--- src/rtl/sr_piso_4bit_ctrl_if.sv ---
// Parallel-word input and serial-bit output bundle of the PISO controller.
// Handshake: a word moves on a rising edge where din_valid && din_ready; din_valid may rise without waiting for din_ready, and the producer holds din stable until that edge.
interface sr_piso_4bit_ctrl_if #(
  parameter int WIDTH = 4
);
  logic [WIDTH-1:0] din;
  logic             din_valid;
  logic             din_ready;
  logic             sout;
  logic             sout_valid;
  logic             busy;

  modport master (
    output din, din_valid,
    input  din_ready, sout, sout_valid, busy
  );

  modport slave (
    input  din, din_valid,
    output din_ready, sout, sout_valid, busy
  );
endinterface

--- src/rtl/sr_piso_4bit_ctrl.sv ---
// Serializes one WIDTH-bit word per transfer onto a registered serial line.
// Optional even-parity trailer bit is enabled by defining SR_PISO_PARITY_EN.
module sr_piso_4bit_ctrl #(
  parameter int WIDTH     = 4,
  parameter bit MSB_FIRST = 1'b0
) (
  input  logic                    clk,
  input  logic                    rst,
  sr_piso_4bit_ctrl_if.slave      bus,
  output logic [1:0]              state_dbg
);
  localparam int CW = $clog2(WIDTH + 1);
  localparam logic [CW-1:0] CNT_ONE = CW'(1);
  localparam logic [CW-1:0] CNT_MAX = CW'(WIDTH);

  typedef enum logic [1:0] {
    IDLE  = 2'd0,
    SHIFT = 2'd1
`ifdef SR_PISO_PARITY_EN
    , PARITY = 2'd2
`endif
  } state_t;

  state_t           state;
  logic [WIDTH-1:0] shreg;
  logic [CW-1:0]    cnt;
  logic             sout_r;
  logic             sout_valid_r;
  logic             busy_r;

  logic [WIDTH-1:0] sh_lsb;
  logic [WIDTH-1:0] sh_msb;
  logic             first_bit;
  logic             next_bit;

  // cnt is the index (in emission order) of the bit to drive at the next edge.
  always_comb begin
    sh_lsb    = shreg >> cnt;
    sh_msb    = shreg << cnt;
    first_bit = MSB_FIRST ? bus.din[WIDTH-1] : bus.din[0];
    next_bit  = MSB_FIRST ? sh_msb[WIDTH-1] : sh_lsb[0];
  end

  always_ff @(posedge clk) begin
    if (!rst) begin
      state        <= IDLE;
      shreg        <= '0;
      cnt          <= '0;
      sout_r       <= 1'b0;
      sout_valid_r <= 1'b0;
      busy_r       <= 1'b0;
    end else begin
      case (state)
        IDLE: begin
          if (bus.din_valid) begin
            shreg        <= bus.din;
            sout_r       <= first_bit;
            sout_valid_r <= 1'b1;
            cnt          <= CNT_ONE;
            busy_r       <= 1'b1;
            state        <= SHIFT;
          end
        end
        SHIFT: begin
          if (cnt < CNT_MAX) begin
            sout_r <= next_bit;
            cnt    <= cnt + CNT_ONE;
          end else begin
            cnt <= '0;
`ifdef SR_PISO_PARITY_EN
            sout_r       <= ^shreg;
            sout_valid_r <= 1'b1;
            state        <= PARITY;
`else
            sout_r       <= 1'b0;
            sout_valid_r <= 1'b0;
            busy_r       <= 1'b0;
            state        <= IDLE;
`endif
          end
        end
`ifdef SR_PISO_PARITY_EN
        PARITY: begin
          sout_r       <= 1'b0;
          sout_valid_r <= 1'b0;
          busy_r       <= 1'b0;
          state        <= IDLE;
        end
`endif
        default: begin
          cnt          <= '0;
          sout_r       <= 1'b0;
          sout_valid_r <= 1'b0;
          busy_r       <= 1'b0;
          state        <= IDLE;
        end
      endcase
    end
  end

  assign bus.din_ready  = (state == IDLE);
  assign bus.sout       = sout_r;
  assign bus.sout_valid = sout_valid_r;
  assign bus.busy       = busy_r;
  assign state_dbg      = state;
endmodule

--- src/flat_wrapper.sv ---
// flat-port wrapper written by rule: the top's interface ports become plain ports
module sr_piso_4bit_ctrl_flat 
#(
  parameter int WIDTH     = 4,
  parameter bit MSB_FIRST = 1'b0
)
  (clk, rst, state_dbg, bus_din, bus_din_valid, bus_din_ready, bus_sout, bus_sout_valid, bus_busy);
  sr_piso_4bit_ctrl_if #(.WIDTH(WIDTH)) bus_i ();
  input  logic clk;
  input  logic rst;
  output logic [1:0] state_dbg;
  input wire logic [$bits(bus_i.din)-1:0] bus_din;
  input wire logic [$bits(bus_i.din_valid)-1:0] bus_din_valid;
  output wire logic [$bits(bus_i.din_ready)-1:0] bus_din_ready;
  output wire logic [$bits(bus_i.sout)-1:0] bus_sout;
  output wire logic [$bits(bus_i.sout_valid)-1:0] bus_sout_valid;
  output wire logic [$bits(bus_i.busy)-1:0] bus_busy;
  assign bus_i.din = bus_din;
  assign bus_i.din_valid = bus_din_valid;
  assign bus_din_ready = bus_i.din_ready;
  assign bus_sout = bus_i.sout;
  assign bus_sout_valid = bus_i.sout_valid;
  assign bus_busy = bus_i.busy;
  sr_piso_4bit_ctrl #(.WIDTH(WIDTH), .MSB_FIRST(MSB_FIRST)) u_core (.clk(clk), .rst(rst), .bus(bus_i), .state_dbg(state_dbg));
endmodule
--- config.mk ---
export PLATFORM = asap7
export DESIGN_NAME = sr_piso_4bit_ctrl_flat
export DESIGN_NICKNAME = d
export VERILOG_FILES = /design/src/rtl/sr_piso_4bit_ctrl_if.sv /design/src/rtl/sr_piso_4bit_ctrl.sv /design/src/flat_wrapper.sv
export SDC_FILE = /design/constraint.sdc
export NUM_CORES = 1
export LEC_CHECK = 0
export BUFFER_PORTS_ARGS = -buffer_cell BUFx2_ASAP7_75t_R
export CAP_MARGIN = 20
export CORE_AREA = 1 1 5.1 5.3
export CORNER = TC
export CTS_BUF_LIST = BUFx16f_ASAP7_75t_R
export DETAILED_ROUTE_END_ITERATION = 6
export DIE_AREA = 0 0 6.1 6.3
export GPL_TIMING_DRIVEN = 0
export PLACE_DENSITY_LB_ADDON = 0.15
export SYNTH_ARGS = -nofsm -noshare
export SYNTH_HDL_FRONTEND = slang
export SYNTH_SLANG_ARGS = --single-unit
--- constraint.sdc ---
# times in ps, capacitances in fF
create_clock -name clk -period 215 [get_ports clk]
set_input_delay 21.5 -clock clk [delete_from_list [all_inputs] [get_ports clk]]
set_output_delay 21.5 -clock clk [all_outputs]
set_load 0.5 [all_outputs]
* Word-level counts from Yosys, hierarchy flattened *
Cells that the tools add are included.

storage, ports and cells
  register bits after elaboration = 11
  input bits = 7
  output and inout bits = 6
  word-level logic and storage cells = 26

cells by class
  add/subtract/negate cells = 1
  magnitude comparators = 1
  eq/ne operators = 3
  shift operators = 1
  multiplexer cells = 12
  reductions and logical operators = 3

operator list
  operator                                                               number
  3-bit 2-to-1 mux                                                       2
  3-bit case mux with 2 select lines                                     1
  1-bit 2-to-1 mux                                                       4
  2-bit 2-to-1 mux                                                       2
  2-bit inequality test, second input constant                           2
  1-bit case mux with 2 select lines                                     2
  2-bit case mux with 2 select lines                                     1
  2-bit AND reduction                                                    2
  4-bit by 3-bit right shift with 1-bit output                           1
  3-bit by 1-bit adder with 3-bit output, second input constant          1
  3-bit < comparator, second input constant                              1
  2-bit by 1-bit equality test with 1-bit output, second input constant  1
  2-bit logical NOT                                                      1

* Logic depth before layout (Yosys ltp) *
Gate-level depths: netlist of the first run.

  word-level depth = 3
  depth in mapped cells = 4

* Worst setup path before layout of the first run *
Ideal clock, no wire load.

  path kind = reg2reg
  from = register u_core.state[0] (netlist: u_core.state_dbg[0])
  to = register u_core.sout_r (netlist: u_core.bus.sout)
  arrival time = 169.8 ps
  path slack = 25.1 ps
  cell stages (with the launch flop) = 5
  path buffers = 0
  cell sequence = DFFHQNx1 INVx5 AND2x4 AND4x2 OA211x2

on the way
  longest elaborated chain between the ends = 2

ends and longest elaborated chain
  what                                                                                 line                     RTL
  start: declaration                                                                   sr_piso_4bit_ctrl.sv:24  state_t state;
  start signal: assignment                                                             sr_piso_4bit_ctrl.sv:46  state <= IDLE;
  start signal: assignment                                                             sr_piso_4bit_ctrl.sv:61  state <= SHIFT;
  start signal: assignment                                                             sr_piso_4bit_ctrl.sv:78  state <= IDLE;
  2-bit by 1-bit equality test with 1-bit output or 2-bit logical NOT (tied branches)  sr_piso_4bit_ctrl.sv:53  case (state)
  1-bit case mux with 2 select lines or 2-bit inequality test (tied branches)          -
  end signal: assignment                                                               sr_piso_4bit_ctrl.sv:57  sout_r <= first_bit;
  end signal: assignment                                                               sr_piso_4bit_ctrl.sv:66  sout_r <= next_bit;
  end: declaration                                                                     sr_piso_4bit_ctrl.sv:27  logic sout_r;

Several ways; a longest one is shown, not always the timed one.
A chain may end at the register's enable or synchronous reset.

* Worst setup path in the final report of the first run *
  from = register u_core.state[0] (netlist: u_core.state_dbg[0])
  to = register u_core.shreg[1]

on the way
  longest elaborated chain between the ends = 2

ends and longest elaborated chain
  what                                  line                     RTL
  2-bit logical NOT                     sr_piso_4bit_ctrl.sv:53
  2-bit AND reduction (no source line)  -
  end signal: assignment                sr_piso_4bit_ctrl.sv:56  shreg <= bus.din;
  end: declaration                      sr_piso_4bit_ctrl.sv:25  logic [WIDTH-1:0] shreg;

Every way passes these cells.

==> out/results.txt, run 1 <==
Root Buffer = BUFx16f
Hold Startpoint = rst
critical path class = reg -> reg
post-synthesis register bit count = 9
GR Util M2 = 0.07787
Final Hold Vio Count = 0
fin crit share = 0.9198
Synth cell types = 19
Max-Cap Viols = 0
max incr delay on CP = 77 ps
worst-margin pin slew = 84.12 ps
Die Wd = 6.100 um
CP Buf/Inv Count = 0
outcome = completed
Synth area leaders = DFFHQNx1 42%, NAND2x1 9.7%, OA211x2 9.2%
share of cells above drive strength 1 = 0.5077
Starting Density = 0.3849
M4 global-route usage = 0.01491
IO Pins = 13
Peak Freq = 5.056 GHz
PortBufs = 11
core region area = 16.40 um2
GRT Total Usage = 0.03886
YS warnings = 1
fillers = 85
final setup violation count = 0
post-cts sizing count = 0
CP required = 244 ps
nets = 73
Routed WL per cell = 1.095 um
min cycle time layout = 197.8 ps
worst IR drop on VDD = 5.503 mV
postcts setup bufs = 0
CP arrival = 227 ps
placed cells = 91
Routed WL = 104 um
most common cell after layout, fill and taps aside = BUFx2
final clock skew = 0.7237 ps
Slew Limit Fails = 0
via/cell ratio = 4.916
most used cell, CP = NAND2x1
leakage = 7.796 nW
diode count = 0
Post-Synthesis Cells = 50
syn nets = 57
Hold Path End = u_core.state_dbg[0]
Syn Std Cell Area = 6.313 um2
H-tree depth = 1
dominant cell type by area after synthesis = DFFHQNx1
via count = 467
vias in the first global route = 467
worst flop-to-flop path endpoint = u_core.shreg[1]
DR iter-0 viols = 9
clk sinks = 9
synth-to-layout area growth = 42.50%
register area share after synthesis = 0.4157
worst r2r src = u_core.state_dbg[0]
commonest cells after routing, fill and taps aside = 14 x BUFx2, 9 x DFFHQNx1, 8 x INVx1
M3 Resource Use GR = 0.06916
Crit-path slowest cell = DFFHQNx1
max-slew headroom at the worst pin = 0.7371
Mean Syn Cell Area = 0.1263 um2
first-pass iteration count of the detailed router = 3
CTS clk-pin slew, worst paths = 8 ps
RSZ-0062 raised after global routing = false
first-pass GRT wire length = 186 um
WHS Path Cells = 2
Remaining DRCs = 0
FP Rows = 15
Crit path depth = 3
Hold WS = 18.99 ps
CP Capture Type = flop
Die Ht = 6.300 um
Worst-Skew Late Latency = 34 ps
cell family with most CP delay = flip-flops
Final ANT Viol Nets = 0
dpl hpwl = 78.90 um
gpl congestion = 0.4753
Yosys top cell area share = 0.4157
final setup TNS = 0 ps
crit-path max FO = 9
CP Cell Sequence = NAND2x1 -> NAND2x1 -> OA211x2
largest net degree at the start of global routing = 10
CP startpoint kind = flop
reg2reg setup slack = 17 ps
CTS Buffer Depth = 2
GRT busiest layer = M2
post-route insts no fill = 95
die area = 38.43 um2
Worst Hold Class = in -> reg
CTS Buf Count = 3
CTS tree = built
Pwr per Cell Area = 22,820 nW/um2
R2R depth = 3
CTS Hold Bufs = 0
global route overflow = 0
## Yosys cell counts
| master | count |
|---|---|
| DFFHQNx1 | 9 |
| INVx1 | 7 |
| NAND2x1 | 7 |
| OA211x2 | 5 |
| BUFx2 | 3 |
| AND2x2 | 2 |
| AO32x1 | 2 |
| OA21x2 | 2 |
| OR2x2 | 2 |
| OR3x1 | 2 |
| AND2x4 | 1 |
| AND4x2 | 1 |
| AO21x1 | 1 |
| AOI21x1 | 1 |
| INVx5 | 1 |
| OAI21x1 | 1 |
| OR4x2 | 1 |
| TIELOx1 | 1 |
| XOR2x2 | 1 |
## logic make-up after synthesis
kind of cell / count (synthesis) / share of synthesized area
other: 1 / 0.006928
and+or+nand+nor: 16 / 0.2402
AOI/OAI and AO/OA: 12 / 0.2125
DFF: 9 / 0.4157
buffers and inverters: 11 / 0.09931
xor gates and xnor gates: 1 / 0.02540
## per-layer routing
metal / wire length (um) / vias to the layer above
M5: 6 / 0
M7: 0 / -
M1: - / 193
M3: 44 / 24
M6: 0 / 0
M4: 10 / 8
M2: 42 / 242
## stage by stage
step | cell area (um2) | power, W | utilization | setup slack [ps]
after floorplan | 6.313 | 0.00007682 | - | 25.11
after global placement | 7.990 | 0.00008379 | 0.4871 | 14.69
after detailed placement | 7.990 | 0.00008368 | 0.4871 | 17.46
after CTS | 8.996 | 0.0002064 | 0.5484 | 19.34
after global routing | 8.996 | 0.0002096 | 0.5484 | 10.36
final | 8.996 | 0.0002053 | 0.5484 | 17.23
## area by class of cell
type	instances	area [um2]	share of cell area
tap	30	0.8748	0.09724
tie	1	0.04374	0.004862
inverter	8	0.4082	0.04538
multi-input combinational	29	3.018	0.3355
clock buffer	3	0.9623	0.1070
timing repair buffer	11	0.8019	0.08914
clock inverter	1	0.04374	0.004862
buffer	3	0.2187	0.02431
sequential	9	2.624	0.2917
## registers in the layout, indices dropped and copies added, names as in the netlist
register,cells
u_core.state_dbg,1
u_core.bus.sout,1
u_core.shreg,4
u_core.cnt,3
## how the worst max path moves through the flow
stage / slack [ps] / endpoint / from
2_1_floorplan: 25 / u_core.bus.sout / u_core.state_dbg[0]
3_3_place_gp: 15 / u_core.bus.sout / u_core.state_dbg[0]
3_5_place_dp: 17 / u_core.bus.sout / u_core.state_dbg[0]
4_1_cts: 19 / u_core.shreg[0] / u_core.state_dbg[0]
5_1_grt: 10 / u_core.shreg[1] / u_core.state_dbg[0]
6_report: 17 / u_core.shreg[1] / u_core.state_dbg[0]
## power breakdown
| part | total (W) | internal, W | leakage [nW] | switching (W) |
|---|---|---|---|---|
| Clock | 0.000122 | 0.0000970 | 1.56 | 0.0000255 |
| Combinational | 0.0000235 | 0.0000140 | 4.21 | 0.00000948 |
| Sequential | 0.0000594 | 0.0000551 | 2.03 | 0.00000430 |
| Total | 0.000205 | 0.000166 | 7.80 | 0.0000393 |
Note: power is estimated with default switching activity, not from simulation.
==> run 2: changes to the inputs <==
REMOVE_ABC_BUFFERS = 1   (was default)
==> out/results.txt, run 2 (synthesis gave the netlist of run 1 again) <==
reg2reg setup slack = 17 ps (about the same)
diode count = 0 (unchanged)
Worst Hold Class = in -> reg
min cycle time layout = 197.9 ps (+0.1372 ps)
Remaining DRCs = 0 (unchanged)
post-cts sizing count = 0 (unchanged)
global route overflow = 0 (unchanged)
Starting Density = 0.3849 (unchanged)
share of total power in sequential cells = 0.290 (about the same)
vias in the first global route = 424 (-9.2%)
Max-Cap Viols = 0 (unchanged)
RSZ-0062 raised after global routing = false
die area = 38.43 um2 (unchanged)
Die Wd = 6.100 um (unchanged)
FP Rows = 15 (unchanged)
largest net degree at the start of global routing = 10 (unchanged)
Final ANT Viol Nets = 0 (unchanged)
first-pass GRT wire length = 184 um (-1.1%)
P_sw = 0.00003954 W (+0.65%)
Clk pwr share = 0.601 (+0.005)
max-slew headroom at the worst pin = 0.7332 (-0.003973)
CP required = 244 ps (about the same)
H-tree depth = 1 (unchanged)
critical path class = reg -> reg
via count = 446 (-4.5%)
DR iter-0 viols = 10 (+1)
combinational power share = 0.109 (-0.005)
leakage = 7.500 nW (-3.8%)
clk sinks = 9 (unchanged)
first-pass iteration count of the detailed router = 2 (-1)
Routed WL = 109 um (+4.8%)
Top reg by flops = u_core.shreg
postcts setup bufs = 0 (unchanged)
crit-path max FO = 9 (unchanged)
CTS Buf Count = 3 (unchanged)
CTS clk-pin slew, worst paths = 8 ps (about the same)
worst r2r src = u_core.state_dbg[0]
most used cell, CP = NAND2x1
dpl hpwl = 78.70 um (-0.25%)
commonest cells after routing, fill and taps aside = 11 x BUFx2, 9 x DFFHQNx1, 8 x INVx1
worst IR drop on VDD = 5.645 mV (+2.6%)
Peak Freq = 5.053 GHz (about the same)
Hold Startpoint = rst
outcome = completed
GRT Total Usage = 0.04081 (+0.001947)
CP startpoint kind = flop
Largest register FFs = 4 (unchanged)
Pwr per Cell Area = 23,310 nW/um2 (+2.1%)
final clock skew = 0.8254 ps (+0.1017 ps)
CTS tree = built
final worst slack = 17.10 ps (-0.1372 ps)
Slew Limit Fails = 0 (unchanged)
WHS Path Cells = 3 (+1)
CTS Hold Bufs = 0 (unchanged)
share of cells above drive strength 1 = 0.4839 (-0.02382)
CTS Buffer Depth = 2 (unchanged)
most common cell after layout, fill and taps aside = BUFx2
PortBufs = 11 (unchanged)
Power Internal = 0.0001651 W (-0.57%)
worst flop-to-flop path endpoint = u_core.shreg[0]
Root Buffer = BUFx16f
Hold Path End = u_core.cnt[2]
CP Buf/Inv Count = 0 (unchanged)
gpl congestion = 0.4784 (+0.65%)
total power = 0.0002046 W (-0.34%)
fin crit share = 0.9205 (about the same)
final setup violation count = 0 (unchanged)
CP Cell Sequence = NAND2x1 -> NAND2x1 -> OA211x2
via/cell ratio = 4.848 (-1.4%)
CP arrival = 227 ps (about the same)
Routed WL per cell = 1.185 um (+8.2%)
nets = 70 (-4.1%)
R2R depth = 3 (unchanged)
CP Capture Type = flop
fillers = 89 (+4.7%)
cell family with most CP delay = flip-flops
final setup TNS = 0 ps (unchanged)
setup slack at placement = 16.68 ps (-0.7821 ps)
Hold WS = 19.20 ps (+0.2070 ps)
Crit-path slowest cell = DFFHQNx1
Final Hold Vio Count = 0 (unchanged)
switching part of the total = 0.1932 (+0.001907)
IO Pins = 13 (unchanged)
synth-to-layout area growth = 39.03%
max incr delay on CP = 77 ps (about the same)
core region area = 16.40 um2 (unchanged)
worst-margin pin slew = 85.39 ps (+1.271 ps)
Worst-Skew Late Latency = 34 ps (about the same)
Die Ht = 6.300 um (unchanged)
biggest regs = u_core.shreg: 4 flops, u_core.cnt: 3 flops
run 2: cell count changes in the layout (fill, tap and decap cells not counted), sizes merged:
cell  previous run  this run
BUF             17        14
run 2: worst max path at each step:
stage                        startpoint         endpoint  slack (ps)  cells after the start
floorplan           u_core.state_dbg[0]  u_core.bus.sout          25                      4
global placement    u_core.state_dbg[0]  u_core.bus.sout          15                      4
detailed placement  u_core.state_dbg[0]  u_core.bus.sout          17                      4
CTS                 u_core.state_dbg[0]  u_core.shreg[2]          19                      3
global route        u_core.state_dbg[0]  u_core.shreg[1]           8                      3
finish              u_core.state_dbg[0]  u_core.shreg[0]          17                      3
run 2: layout make-up:
| type | count | area (um2) | share of cell area |
|---|---|---|---|
| tie cells | 1 | 0.04374 | 0.004983 |
| clock inverters | 1 | 0.04374 | 0.004983 |
| clock buffers | 3 | 0.9623 | 0.1096 |
| well taps | 30 | 0.8748 | 0.09967 |
| inverters | 8 | 0.4082 | 0.04651 |
| repair buffers | 11 | 0.8019 | 0.09136 |
| multi-input cells | 29 | 3.018 | 0.3439 |
| flip-flops and latches | 9 | 2.624 | 0.2990 |
run 2: power by group through the flow:
| stage | registers [W] | clock network (W) | logic, W |
|---|---|---|---|
| 2_1_floorplan | 0.0000597 | 0 | 0.0000159 |
| 3_3_place_gp | 0.0000603 | 0 | 0.0000223 |
| 3_5_place_dp | 0.0000603 | 0 | 0.0000223 |
| 4_1_cts | 0.0000594 | 0.000124 | 0.0000225 |
| 5_1_grt | 0.0000597 | 0.000127 | 0.0000236 |
| 6_report | 0.0000594 | 0.000123 | 0.0000224 |
run 2: through the flow:
stage,utilization,instances,area [um2]
CTS,0.5351,92,8.777
finish,0.5351,92,8.777
global placement,0.4738,88,7.771
detailed placement,0.4738,88,7.771
global route,0.5351,92,8.777
floorplan,-,47,6.094
run 2: routing by layer:
| metal | wire (um) | GRT usage | part of all wire |
|---|---|---|---|
| M7 | 0 | 0 | 0 |
| M6 | 0 | 0 | 0 |
| M5 | 4 | 0.02503 | 0.037 |
| M4 | 10 | 0.03096 | 0.092 |
| M3 | 49 | 0.06509 | 0.45 |
| M2 | 44 | 0.08428 | 0.40 |
run 2: worst register-to-register path, stage by stage (launching register included):
cell and delay, ps:
DFFHQNx1 77, NAND2x1 61, NAND2x1 17, OA211x2 38
